File: src/rtl/seq_pkg.sv
// Shared types and constants for the seven-state one-hot sequencer.
package seq_pkg;

  localparam int NUM_STATES = 7;

  typedef logic [NUM_STATES-1:0] state_oh_t;

  localparam state_oh_t S0_OH = 7'b000_0001;
  localparam state_oh_t S1_OH = 7'b000_0010;
  localparam state_oh_t S2_OH = 7'b000_0100;
  localparam state_oh_t S3_OH = 7'b000_1000;
  localparam state_oh_t S4_OH = 7'b001_0000;
  localparam state_oh_t S5_OH = 7'b010_0000;
  localparam state_oh_t S6_OH = 7'b100_0000;

  // Exactly one bit set: non-zero, and clearing the lowest set bit leaves nothing.
  function automatic logic is_onehot(input state_oh_t s);
    return (s != '0) && ((s & (s - state_oh_t'(1))) == '0);
  endfunction

endpackage

File: src/rtl/button_conditioner.sv
// Raw active-low pushbutton -> synchronized, debounced, single-cycle press pulse.
module button_conditioner #(
  parameter int DEBOUNCE_CYCLES = 1000000
) (
  input  logic clk,
  input  logic rst_n,
  input  logic key_n,
  output logic press_evt
);

  localparam int CW = $clog2(DEBOUNCE_CYCLES + 1);

  logic          meta_q, sync_q;
  logic [1:0]    fill_q, fill_d;
  logic          armed_q, armed_d;
  logic          acc_q, acc_d;
  logic          evt_q, evt_d;
  logic [CW-1:0] cnt_q, cnt_d;
  logic          lvl;

  always_comb begin
    // NOTE: every always_comb output gets a default first so no latch is inferred.
    lvl     = ~sync_q;
    fill_d  = {fill_q[0], 1'b1};
    // Only arm once the synchronizer holds a real sample showing the key released,
    // so a key held through reset never yields a press.
    armed_d = armed_q | (fill_q[1] & ~lvl);
    acc_d   = acc_q;
    cnt_d   = '0;
    evt_d   = 1'b0;
    if (lvl != acc_q) begin
      if (cnt_q == CW'(DEBOUNCE_CYCLES)) begin
        acc_d = lvl;
        evt_d = lvl & armed_q;
      end else begin
        cnt_d = cnt_q + CW'(1);
      end
    end
  end

  // NOTE: sequential state uses non-blocking assignments only.
  always_ff @(posedge clk or negedge rst_n) begin
    if (!rst_n) begin
      meta_q  <= 1'b1;
      sync_q  <= 1'b1;
      fill_q  <= '0;
      armed_q <= 1'b0;
      acc_q   <= 1'b0;
      cnt_q   <= '0;
      evt_q   <= 1'b0;
    end else begin
      meta_q  <= key_n;
      sync_q  <= meta_q;
      fill_q  <= fill_d;
      armed_q <= armed_d;
      acc_q   <= acc_d;
      cnt_q   <= cnt_d;
      evt_q   <= evt_d;
    end
  end

  assign press_evt = evt_q;

endmodule

File: src/rtl/state_sequencer.sv
// Seven-state one-hot sequencer stepped by debounced buttons or a timed auto-advance.
module state_sequencer
  import seq_pkg::*;
#(
  parameter int DEBOUNCE_CYCLES = 1000000,
  parameter int STEP_CYCLES     = 50000000
) (
  input  logic clk,
  input  logic rst_n,
  input  logic key_next_n,
  input  logic key_back_n,
  input  logic auto_en,
  output logic state_0,
  output logic state_1,
  output logic state_2,
  output logic state_3,
  output logic state_4,
  output logic state_5,
  output logic state_6,
  output logic step_pulse
);

  localparam int TW = $clog2(STEP_CYCLES);

  logic          next_evt, back_evt;
  logic          auto_meta_q, auto_sync_q;
  logic [TW-1:0] timer_q, timer_d;
  state_oh_t     state_q, state_d;
  logic          moved_q, moved_d;
  logic          step_pulse_q, step_pulse_d;
  logic          auto_evt, btn_evt, go_next, go_back;

  button_conditioner #(.DEBOUNCE_CYCLES(DEBOUNCE_CYCLES)) u_next (
    .clk       (clk),
    .rst_n     (rst_n),
    .key_n     (key_next_n),
    .press_evt (next_evt)
  );

  button_conditioner #(.DEBOUNCE_CYCLES(DEBOUNCE_CYCLES)) u_back (
    .clk       (clk),
    .rst_n     (rst_n),
    .key_n     (key_back_n),
    .press_evt (back_evt)
  );

  always_comb begin
    auto_evt = auto_sync_q && (timer_q == TW'(STEP_CYCLES - 1));
    btn_evt  = next_evt | back_evt;
    timer_d  = (btn_evt || !auto_sync_q || auto_evt) ? '0 : timer_q + TW'(1);
    // Opposing presses cancel; any button press pre-empts a coincident auto step.
    go_next  = (next_evt & ~back_evt) | (auto_evt & ~btn_evt);
    go_back  = back_evt & ~next_evt;

    state_d      = state_q;
    moved_d      = 1'b0;
    step_pulse_d = moved_q;
    if (!is_onehot(state_q)) begin
      state_d = S0_OH;
    end else if (go_next) begin
      state_d = {state_q[NUM_STATES-2:0], state_q[NUM_STATES-1]};
      moved_d = 1'b1;
    end else if (go_back) begin
      state_d = {state_q[0], state_q[NUM_STATES-1:1]};
      moved_d = 1'b1;
    end
  end

  always_ff @(posedge clk or negedge rst_n) begin
    if (!rst_n) begin
      auto_meta_q  <= 1'b0;
      auto_sync_q  <= 1'b0;
      timer_q      <= '0;
      state_q      <= S0_OH;
      moved_q      <= 1'b0;
      step_pulse_q <= 1'b0;
    end else begin
      auto_meta_q  <= auto_en;
      auto_sync_q  <= auto_meta_q;
      timer_q      <= timer_d;
      state_q      <= state_d;
      moved_q      <= moved_d;
      step_pulse_q <= step_pulse_d;
    end
  end

  assign state_0    = state_q[0];
  assign state_1    = state_q[1];
  assign state_2    = state_q[2];
  assign state_3    = state_q[3];
  assign state_4    = state_q[4];
  assign state_5    = state_q[5];
  assign state_6    = state_q[6];
  assign step_pulse = step_pulse_q;

endmodule

File: config.mk
export PLATFORM = ihp-sg13g2
export DESIGN_NAME = state_sequencer
export DESIGN_NICKNAME = d
export VERILOG_FILES = /design/src/rtl/seq_pkg.sv /design/src/rtl/button_conditioner.sv /design/src/rtl/state_sequencer.sv
export SDC_FILE = /design/constraint.sdc
export NUM_CORES = 1
export LEC_CHECK = 0
export ABC_AREA = 1
export ABC_CLOCK_PERIOD_IN_PS = 4200
export BUFFER_PORTS_ARGS = -buffer_cell sg13g2_buf_2
export CAP_MARGIN = 20
export CORE_UTILIZATION = 35
export CTS_CLUSTER_SIZE = 8
export DETAILED_ROUTE_END_ITERATION = 10
export GPL_TIMING_DRIVEN = 0
export PLACE_DENSITY = 0.5
export SLEW_MARGIN = 40
export SYNTH_ARGS = -nofsm -noshare
export SYNTH_HDL_FRONTEND = slang
export SYNTH_SLANG_ARGS = --single-unit
File: constraint.sdc
create_clock -name clk -period 4.2 [get_ports clk]
set_clock_uncertainty 0.15 [all_clocks]
set_input_delay 0.42 -clock clk [delete_from_list [all_inputs] [get_ports clk]]
set_output_delay 0.42 -clock clk [all_outputs]
set_load 0.01 [all_outputs]
# --- Word level (Yosys, flattened, before mapping) ---
# Index checks and enable logic that the tools add are counted.
word_totals:
  register_bits: 91
  inputBits: 5
  out_inout_bits: 8
  word_cells: 71
op_classes:
  add_sub_neg: 4
  eq_ne: 6
  muxes: 15
  bitwise_logic: 17
  n_reduce_logical: 9
ops:
  columns: ["operator", "count"]
  rows:
  - ["two-way mux 20 bit", 4]
  - ["adder 20 x 1 -> 20 bit, second input constant", 2]
  - ["== test 20 bit, second input constant", 2]
  - ["adder 26 x 1 -> 26 bit, second input constant", 1]
  - ["== test 26 bit, second input constant", 1]
  - ["two-way mux 26 bit", 1]
  - ["two-way mux 7 bit", 3]
  - ["bitwise AND 1 bit", 7]
  - ["bitwise AND 7 bit", 1]
  - ["zero test 7 bit", 1]
  - ["two-way mux 1 bit", 7]
  - ["nonzero test 7 bit", 1]
  - ["subtractor 7 x 1 -> 7 bit, second input constant", 1]
  - ["NOT 1 bit", 5]
  - ["OR 1 bit", 4]
  - ["AND reduction 2 bit", 2]
  - ["inequality test 3 bit, second input constant", 1]
  - ["logical AND 1 bit", 2]
  - ["logical OR 1 bit", 2]
  - ["inequality test 1 bit", 2]
  - ["zero test 1 bit", 1]

# --- Depth between registers and ports, before layout ---
# Gate-level depths: netlist (run 1).
depth:
  depth_word: 6
  depth_mapped: 18
  mapped_depth_nobuf: 18

# --- Hierarchy ---
# From an unflattened synthesis (run 1), not the netlist that was laid out.
unflattened:
  hier_cells: 447
  area_unflattened_um2: 7415.4
by_module_without_submodules:
  columns: ["mod", "instances", "cells_each", "area_per_inst_um2", "seq_area_each_um2"]
  rows:
  - ["button_conditioner", 2, 121, 2110.1, 1322.7]
  - ["state_sequencer", 1, 205, 3195.1, 1812.6]

# --- Least setup slack after synthesis (run 1) ---
# No wires, ideal clock.
synth_timing:
  path_type: "register -> register"
  startpoint: "reg timer_q[0]"
  endpoint: "reg timer_q[25]"
  setup_time_ns: 0.119
  arrival_ns: 1.572
  required_time_ns: 3.931
  slack_ns: 2.359
  path_stages_with_launch: 12
  n_path_buf: 0
  synth_period_minus_slack_ns: 1.841
  cell_sequence: "dfrbpq_1 nand2_2 nor3_2 nand4_1 nor3_2 nand4_1 nor3_2 nand3_1 nor3_2 nand2_2 nand2b_2 nor2b_2"
synth_via:
  elab_chain_len: 4
  elab_cells_between_ends: 5
  classes_between: "1 x add/sub; 1 x eq/ne; 1 x mux; 2 x reduce/logical"
synth_rtl:
  columns: ["element", "line_no", "text"]
  rows:
  - ["start: declaration", "state_sequencer.sv:27", "logic [TW-1:0] timer_q, timer_d;"]
  - ["start signal: assignment", "state_sequencer.sv:80", "timer_q <= timer_d;"]
  - ["branches (longest 3 deep; another with adder 26 x 1 -> 26 bit)", null, null]
  - ["two-way mux 26 bit (*)", "state_sequencer.sv:50", "timer_d = (btn_evt || !auto_sync_q || auto_evt) ? '0 : timer_q + TW'(1);"]
  - ["net timer_d[25]", "state_sequencer.sv:27", null]
# Mark *: on every way through the listed nets, which the timed path passes.
# A chain may end at the register's enable or synchronous reset.

# --- Final worst setup path (run 1) ---
# Ends and elaborated chain as after synthesis.

==> results of run 1 <==
[cell type report]
type	instances	area share (%)
flip-flops and latches	89	52.4
multi-input cells	281	29.8
clock buffers	17	9.01
inverters	71	4.65
repair buffers	33	3.14
clock inverters	7	0.458
plain buffers	5	0.436
tie cells	1	0.0873
[power by group]
| part | switching (W) | internal [W] |
|---|---|---|
| combinational | 0.0000225 | 0.00000811 |
| clock | 0.000263 | 0.000574 |
| sequential | 0.00000345 | 0.00115 |
| total | 0.000289 | 0.00173 |
[cells in the mapped netlist]
| cell | instances |
|---|---|
| a21o_1 | 1 |
| a21oi_1 | 6 |
| a221oi_1 | 1 |
| and2_1 | 2 |
| and3_1 | 1 |
| buf_1 | 5 |
| dfrbpq_1 | 89 |
| inv_1 | 71 |
| nand2_1 | 44 |
| nand2_2 | 3 |
| nand2b_1 | 8 |
| nand2b_2 | 1 |
| nand3_1 | 9 |
| nand3b_1 | 1 |
| nand4_1 | 8 |
| nor2_1 | 81 |
| nor2b_1 | 7 |
| nor2b_2 | 5 |
| nor3_1 | 59 |
| nor3_2 | 7 |
| nor4_1 | 11 |
| nor4_2 | 1 |
| o21ai_1 | 23 |
| tiehi | 1 |
| xnor2_1 | 2 |
[logic make-up after synthesis]
| family | count (synthesis) |
|---|---|
| AO/OA/AOI/OAI | 31 |
| buffers and inverters | 76 |
| other | 1 |
| flip-flops | 89 |
| XOR/XNOR | 2 |
| AND/OR/NAND/NOR | 248 |
[layer usage]
layer,global-route usage (%),share of wire (%),up-vias,wire length (um)
Metal3,7.71,45,20,4660
Metal4,0,0.57,0,59
Metal1,-,-,1642,-
Metal5,0,0,-,0
Metal2,11.7,55,1287,5700
[registers in the layout (all words and copies together) (netlist names)]
signal and cells:
auto_meta_q 1, auto_sync_q 1, moved_q 1, state_q 7, step_pulse 1, timer_q 26
u_back.acc_q 1, u_back.armed_q 1, u_back.cnt_q 20, u_back.fill_q 2, u_back.meta_q 1, u_back.press_evt 1
u_back.sync_q 1, u_next.acc_q 1, u_next.armed_q 1, u_next.cnt_q 20, u_next.meta_q 1, u_next.press_evt 1
u_next.sync_q 1
[through the flow]
stage               setup slack, ps  cell area (um2)  util [%]  hold WS, ps
floorplan                      2360             7270         -         33.6
global placement               1960             7380      36.7         33.7
detailed placement             1930             7530      37.5         34.2
CTS                            1930             8320      41.4         42.2
global route                   1690             8320      41.4         38.7
finish                         1970             8320      41.4         41.8
[path summary, 6_finish.rpt]
| kind | slack (ps) | end | depth (start not counted) | from |
|---|---|---|---|---|
| min in group asynchronous | 500 | timer_q[2] | 3 | rst_n |
| max in group asynchronous | 3040 | timer_q[17] | 4 | rst_n |
| setup / recovery | 1970 | timer_q[25] | 11 | timer_q[0] |
| setup reg to reg | 1970 | timer_q[25] | 11 | timer_q[0] |
| hold / removal | 40 | u_next.sync_q | 0 | u_next.meta_q |
| hold reg to reg | 40 | u_next.sync_q | 0 | u_next.meta_q |
==> results.toml, run 1 <==
[run_status]
status = "finished with violations"
violations = "max-fanout violations"

[clock_tree]
cts_tree = "done"
numCtsBuffers = 17
htree_levels = 4
clkLatencyLatePin_ps = 290
cts_buffer_depth = 2
cts.sinks = 89
clkTransAtPathRegs_ps = 30
postCtsSetupBuffers = 0
ctsHoldBuffers = 0
cts_resized = 0
cts-root-buf = "buf_8"

[sta]
relSlewSlack_pct = 87.6
finalHoldViolCount = 0
worstMarginPinSlew_ps = 311
setup_viol = 0
slew_viol_final = 0
rsz0062_at_grt = "false"
drv_fanout = 1
fin_crit_sh_pct = 53.1
setup-tns-final_ps = 0
period_minus_slack_ps = 2230
fmax_mhz = 448

[yosys]
synth.top_cell.area_share_pct = 60.0
synth.area.mux_share_pct = 0
synth_xor_area_share_pct = 0.400
synth_nets = 452
synthCells = 447
ys_ff_latch = 89
synth.avg_cell_area_um2 = 16.3
yosys.area_share.simple_pct = 29.7
ys_warn_count = 1
synth.area.top_cells = "dfrbpq_1 60%, nor2_1 8.1%, nor3_1 7.4%"
synth_top_cell_by_area = "dfrbpq_1"
syn_area_um2 = 7270
ys_seq_area_share_pct = 60.0
synth_comb_area_leader = "simple AND/OR/NAND/NOR gates"
synth_compound_area_share_pct = 4.00
synth_cell_types = 25

[pwr]
irDropWorstVdd_mv = 2.10
p_leak_nw = 773
power_density_nw_per_um2 = 243
total_power_w = 0.00202

[routing]
drt-total-wl_mm = 10.4
vias = 2949
first_pass_iters = 4
vias_per_cell = 5.85
drtIter0Drc = 110
remaining_drc_errors = 0
postRouteAntennaNets = 0
routedWlPerCell_um = 20.7

[place]
hpwlAfterDp_mm = 7.43
io_buffers = 12
gp_congestion = 0.448
dp.cells = 480

[global_routing]
grt_max_degree = 17
antenna_found_initial = 0
grt_usage_pct = 4.75
grt_pass1_vias = 3088
grt_pass1_wl_mm = 17.6
grt_overflow = 0

[die]
core_um2 = 20100
design.die.area_um2 = 32100
row_count = 37
die_width_um = 179
fp.dieH_um = 179
n_tap_cell = 0
io_pins = 13
start_util_pct = 36.2

[finish]
synthToLayoutAreaGrowth_pct = 14.4
final_cell_mix = "89 x dfrbpq_1, 81 x nor2_1, 78 x inv_1, 59 x nor3_1, 44 x nand2_1"
drive_gt1_share_pct = 9.13
final_common_cell = "dfrbpq_1"
nets = 504
multi_input_area_um2 = 2480
fin_cells = 504
diodes = 0
fillers = 1240
regArea_um2 = 4360

[worst_setup_path]
crit_family = "simple AND/OR/NAND/NOR gates"
crit_path_cell_trace = "nand2_2, nor3_2, nand4_1, nor3_2, nand4_1, nor3_2, nand3_1, nor3_2, nand2_2, nand2b_2, nor2b_2"
worstSetupPathType = "reg2reg"
critPathBufInv = 0
slowest_stage = "nand4_1"
crit_fanout = 5
end_kind = "flop"
start_kind = "flop"
worstPathArrival_ps = 2260
path_common_cell = "nor3_2"
critPathMaxStageDelay_ps = 280
required_ps = 4220

[hold_path]
worst_hold_path_type = "reg2reg"

[job]
cap_violations = 0
No activity file was read; power rests on OpenSTA's default activity.
==> run 2, diff against run 1 <==
--- a/config.mk
+++ b/config.mk
@@ -6,14 +6,14 @@
 export NUM_CORES = 1
 export LEC_CHECK = 0
 export ABC_AREA = 1
-export ABC_CLOCK_PERIOD_IN_PS = 4200
+export ABC_CLOCK_PERIOD_IN_PS = 1950
 export BUFFER_PORTS_ARGS = -buffer_cell sg13g2_buf_2
 export CAP_MARGIN = 20
 export CORE_UTILIZATION = 35
 export CTS_CLUSTER_SIZE = 8
 export DETAILED_ROUTE_END_ITERATION = 10
 export GPL_TIMING_DRIVEN = 0
-export PLACE_DENSITY = 0.5
+export PLACE_DENSITY = 0.51
 export SLEW_MARGIN = 40
 export SYNTH_ARGS = -nofsm -noshare
 export SYNTH_HDL_FRONTEND = slang
==> constraint.sdc (replaced) <==
create_clock -name clk -period 1.95 [get_ports clk]
set_clock_uncertainty 0.15 [all_clocks]
set_input_delay 0.195 -clock clk [delete_from_list [all_inputs] [get_ports clk]]
set_output_delay 0.195 -clock clk [all_outputs]
set_load 0.01 [all_outputs]
==> results.toml, run 2 (synthesized netlist as in run 1, its figures left out) <==
[finish]
regArea_um2 = 4370
final_cell_mix = "82 x dfrbpq_1, 77 x inv_1, 75 x nor2_1, 63 x buf_1, 57 x nor3_1"
diodes = 0
drive_gt1_share_pct = 13.7
top_register = "timer_q"
fillers = 1204
reg.largest.list = "timer_q x26, u_back.cnt_q x20, u_next.cnt_q x20"
fin_cells = 546
synthToLayoutAreaGrowth_pct = 20.3
final_common_cell = "dfrbpq_1"
largest_register_ffs = 26
nets = 546
multi_input_area_um2 = 2550
design_area_um2 = 8740

[global_routing]
grt_max_degree = 17
grt_pass1_wl_mm = 18.2
grt_pass1_vias = 3165
grt_usage_pct = 4.92
antenna_found_initial = 0
grt_overflow = 0

[clock_tree]
clkLatencyLatePin_ps = 300
numCtsBuffers = 17
cts.sinks = 89
cts_tree = "done"
cts_buffer_depth = 2
htree_levels = 4
cts-root-buf = "buf_8"
clkTransAtPathRegs_ps = 30

[sta]
fmax_mhz = 537
rsz0062_at_grt = "true"
period_minus_slack_ps = 1860
relSlewSlack_pct = 89.7
setup_viol = 0
finalHoldViolCount = 0
worstMarginPinSlew_ps = 258
slew_viol_final = 0
fin_crit_sh_pct = 95.4
drv_fanout = 1

[place]
dp.cells = 481
gp_congestion = 0.448
io_buffers = 12
hpwlAfterDp_mm = 7.69
placed_area_um2 = 7540

[routing]
vias_per_cell = 5.80
dr_wl_metal3_mm = 4.92
postRouteAntennaNets = 0
vias = 3168
drtIter0Drc = 115
routedWlPerCell_um = 20.9
first_pass_iters = 4
remaining_drc_errors = 0
wl_metal2_mm = 6.23
dr_wl_metal4_um = 258
drt-total-wl_mm = 11.4

[die]
n_tap_cell = 0
design.die.area_um2 = 32100
row_count = 37
core_um2 = 20100
die_width_um = 179
start_util_pct = 36.2
io_pins = 13
fp.dieH_um = 179

[worst_setup_path]
critPathMaxStageDelay_ps = 210
start_kind = "flop"
worstPathArrival_ps = 1880
worstSetupPathType = "reg2reg"
slowest_stage = "nor4_2"
crit_path_cell_trace = "nand2_2, inv_2, nand2_2, nor2_2, nand2_2, nor2b_2, nand2_2, nor2_2, nand2_2, nor2b_2, nand2_2, nor2b_2, nand2_2, nor4_2, nand2_1, nand2_1, a21oi_1"
end_kind = "flop"
crit_fanout = 4
path_common_cell = "nand2_2"
required_ps = 1970

[hold_path]
worst_hold_path_type = "reg2reg"

[pwr]
power_density_nw_per_um2 = 501
irDropWorstVdd_mv = 14.0
p_leak_nw = 755

[run_status]
status = "finished with violations"
violations = "max-fanout violations"

[job]
cap_violations = 0
run 2: metrics by stage:
step                hold WS (ps)  util [%]  setup TNS (ps)  power [W]  worst slack, ps
floorplan                   33.6         -               0    0.00253              109
global placement            34.2      36.7           -1890    0.00257             -293
detailed placement          34.2      37.5           -2240    0.00258             -294
CTS                         42.5      42.2           -19.6    0.00440            -19.6
global route                46.5      43.6            -227    0.00450            -52.8
finish                      42.1      43.6               0    0.00438             89.2
run 2: layer usage:
layer / part of all wire, % / track usage, % / up-vias
Metal1: - / - / 1721
Metal2: 55 / 12.0 / 1398
Metal3: 43 / 8.10 / 49
Metal4: 2.3 / 0 / 0
Metal5: 0 / 0 / -
run 2: what timing repair did:
item                                    in CTS  in global routing
setup buffers                                9                 30
endpoints found under the hold margin        3                  0
gates resized for setup                     10                 18
pin swaps                                   11                 22
hold buffers                                 3                  0
endpoints found under the setup margin      18                 28
run 2: final timing paths:
check	cells after the start	from	slack [ps]	endpoint
worst max-delay path	17	u_next.cnt_q[0]	90	u_next.cnt_q[19]
worst min-delay path	0	u_back.fill_q[0]	40	u_back.fill_q[1]
worst max register to register	17	u_next.cnt_q[0]	90	u_next.cnt_q[19]
worst min register to register	0	u_back.fill_q[0]	40	u_back.fill_q[1]
max in group asynchronous	4	rst_n	1030	timer_q[11]
min in group asynchronous	3	rst_n	290	u_back.cnt_q[18]
run 2: worst max-delay path, delay by kind of cell, from the launching register on:
kind	cells	cell delay [ps]
AO/OA/AOI/OAI	1	60
buffers and inverters	1	50
flip-flops	1	190
AND/OR/NAND/NOR	15	1260
run 2: where the power goes:
group / internal (W) / switching [W] / total [W]
Clock: 0.00124 / 0.000574 / 0.00181
Sequential: 0.00248 / 0.00000750 / 0.00249
Combinational: 0.0000232 / 0.0000523 / 0.0000756
run 2: final cells by class:
type	count	area share (%)
multi-input cells	281	29.2
repair buffers	75	6.83
inverters	71	4.44
flip-flops and latches	89	50.0
clock inverters	7	0.436
tie cells	1	0.0830
clock buffers	17	8.57
plain buffers	5	0.415
==> run 3, diff against run 2 <==
--- a/config.mk
+++ b/config.mk
@@ -13,7 +13,7 @@
 export CTS_CLUSTER_SIZE = 8
 export DETAILED_ROUTE_END_ITERATION = 10
 export GPL_TIMING_DRIVEN = 0
-export PLACE_DENSITY = 0.51
+export PLACE_DENSITY = 0.58
 export SLEW_MARGIN = 40
 export SYNTH_ARGS = -nofsm -noshare
 export SYNTH_HDL_FRONTEND = slang
==> results.toml, run 3 (synthesized netlist as in run 1, its figures left out) <==
[routing]
drt-total-wl_mm = 11.1
vias_per_cell = 5.82
routedWlPerCell_um = 20.2
wl_metal2_mm = 6.35
postRouteAntennaNets = 0
first_pass_iters = 4
remaining_drc_errors = 0
dr_wl_metal3_mm = 4.64
vias = 3205
drtIter0Drc = 109
dr_wl_metal4_um = 127

[finish]
final_common_cell = "dfrbpq_1"
diodes = 0
nets = 551
reg.largest.list = "timer_q x26, u_back.cnt_q x20, u_next.cnt_q x20"
final_cell_mix = "84 x dfrbpq_1, 76 x inv_1, 75 x nor2_1, 67 x buf_1, 56 x nor3_1"
design_area_um2 = 8800
drive_gt1_share_pct = 13.4
synthToLayoutAreaGrowth_pct = 21.1
top_register = "timer_q"
largest_register_ffs = 26

[pwr]
seq_power_share_pct = 57.0
p_comb_share_pct = 1.7
total_power_w = 0.00437
p_sw_share_pct = 14.3
p_leak_nw = 750
power_density_nw_per_um2 = 496
intPower_w = 0.00374
power.switching_w = 0.000624
irDropWorstVdd_mv = 3.69
clockPowerShare_pct = 41.3

[sta]
relSlewSlack_pct = 89.9
period_minus_slack_ps = 2030
fin_crit_sh_pct = 104
worstMarginPinSlew_ps = 254
rsz0062_at_grt = "true"
slew_viol_final = 0
finalHoldViolCount = 0
setup_slack_ps = -75.4
fmax_mhz = 494
setup_viol = 3
drv_fanout = 1
setup-tns-final_ps = -106

[die]
fp.dieH_um = 179
row_count = 37
io_pins = 13
start_util_pct = 36.2
n_tap_cell = 0
core_um2 = 20100
die_width_um = 179
design.die.area_um2 = 32100

[worst_setup_path]
crit_fanout = 5
worst-path-stages = 13
worstSetupPathType = "reg2reg"
r2r-start = "timer_q[1]"
crit_family = "simple AND/OR/NAND/NOR gates"
required_ps = 1960
reg2reg_depth = 13
start_kind = "flop"
r2r_end = "timer_q[20]"
endpoint = "timer_q[20]"
end_kind = "flop"
critPathBufInv = 3
critPathMaxStageDelay_ps = 190
crit_path_cell_trace = "nand2_2, nor3_2, nand4_1, nor3_2, nand4_1, buf_2, nor3_2, nand3_1, buf_1, buf_8, nor2b_1, nor2_1, nor3_1"
r2r_slack_ps = -80
worstPathArrival_ps = 2030
slowest_stage = "dfrbpq_2"
startpoint = "timer_q[1]"
path_common_cell = "nor3_2"

[place]
io_buffers = 12
placed_area_um2 = 7530
hpwlAfterDp_mm = 7.51
gp_congestion = 0.451

[clock_tree]
cts-root-buf = "buf_8"
numCtsBuffers = 17
cts_buffer_depth = 2
cts_tree = "done"
clkTransAtPathRegs_ps = 30
clkLatencyLatePin_ps = 290
cts.sinks = 89
htree_levels = 4

[global_routing]
grt_usage_pct = 4.76
grt_overflow = 0
grt_max_degree = 17
grt_pass1_wl_mm = 17.9
grt_pass1_vias = 3210
antenna_found_initial = 0

[hold_path]
worst_hold_path_type = "reg2reg"

[run_status]
status = "finished with violations"
violations = "max-fanout violations, negative setup slack"

[job]
cap_violations = 0
run 3: cell types whose count changed in the layout (fill, tap and decap cells not counted), sizes merged:
cell and change:
buf +5
run 3: worst min-delay path by stage:
stage                     startpoint               end  cells past startpoint
finish                 u_back.meta_q     u_back.sync_q                      0
global route        u_back.fill_q[0]  u_back.fill_q[1]                      0
detailed placement  u_back.fill_q[0]  u_back.fill_q[1]                      0
global placement    u_back.fill_q[0]  u_back.fill_q[1]                      0
CTS                 u_back.fill_q[0]  u_back.fill_q[1]                      0
floorplan                auto_meta_q       auto_sync_q                      0
run 3: power groups by stage:
stage	logic, W	registers, W	clock network (W)
floorplan	0.0000238	0.00251	0
global placement	0.0000570	0.00251	0
detailed placement	0.0000676	0.00251	0
CTS	0.0000718	0.00249	0.00183
global route	0.0000830	0.00249	0.00190
finish	0.0000740	0.00249	0.00180
run 3: layout make-up:
class	count	area, um2
Fill cell	1205	11300
Sequential cell	89	4370
Multi-Input combinational cell	281	2550
Clock buffer	17	749
Timing Repair Buffer	80	650
Inverter	71	394
Clock inverter	7	38.1
Buffer	5	36.3
Tie cell	1	7.26
run 3: layer usage:
layer   GRT usage [%]  share of wire (%)  vias to the layer above
Metal4              0                1.1                        0
Metal3           7.51                 42                       33
Metal2           12.0                 57                     1445
Metal5              0                  0                        -
Metal1              -                  -                     1727
run 3: repair_timing:
item | CTS | global route
setup endpoints to repair | 18 | 28
hold endpoints to repair | 3 | 0
pin swaps | 12 | 25
hold buffers | 3 | 0
setup buffers | 18 | 26
gates resized for setup | 7 | 22
run 3: worst reg2reg max path: stages, from the launching register on:
cell and delay (ps):
dfrbpq_2 190, nand2_2 60, nor3_2 140, nand4_1 180
nor3_2 130, nand4_1 150, buf_2 120, nor3_2 140
nand3_1 170, buf_1 120, buf_8 80, nor2b_1 100
nor2_1 70, nor3_1 80
run 3: metrics by stage:
stage	worst slack, ps	util [%]	cells	hold WS, ps
floorplan	109	-	447	33.6
global placement	-269	36.7	459	33.8
detailed placement	-281	37.5	480	34.2
CTS	5.97	42.5	525	42.3
global route	-182	43.8	551	44.0
finish	-75.4	43.8	551	41.3
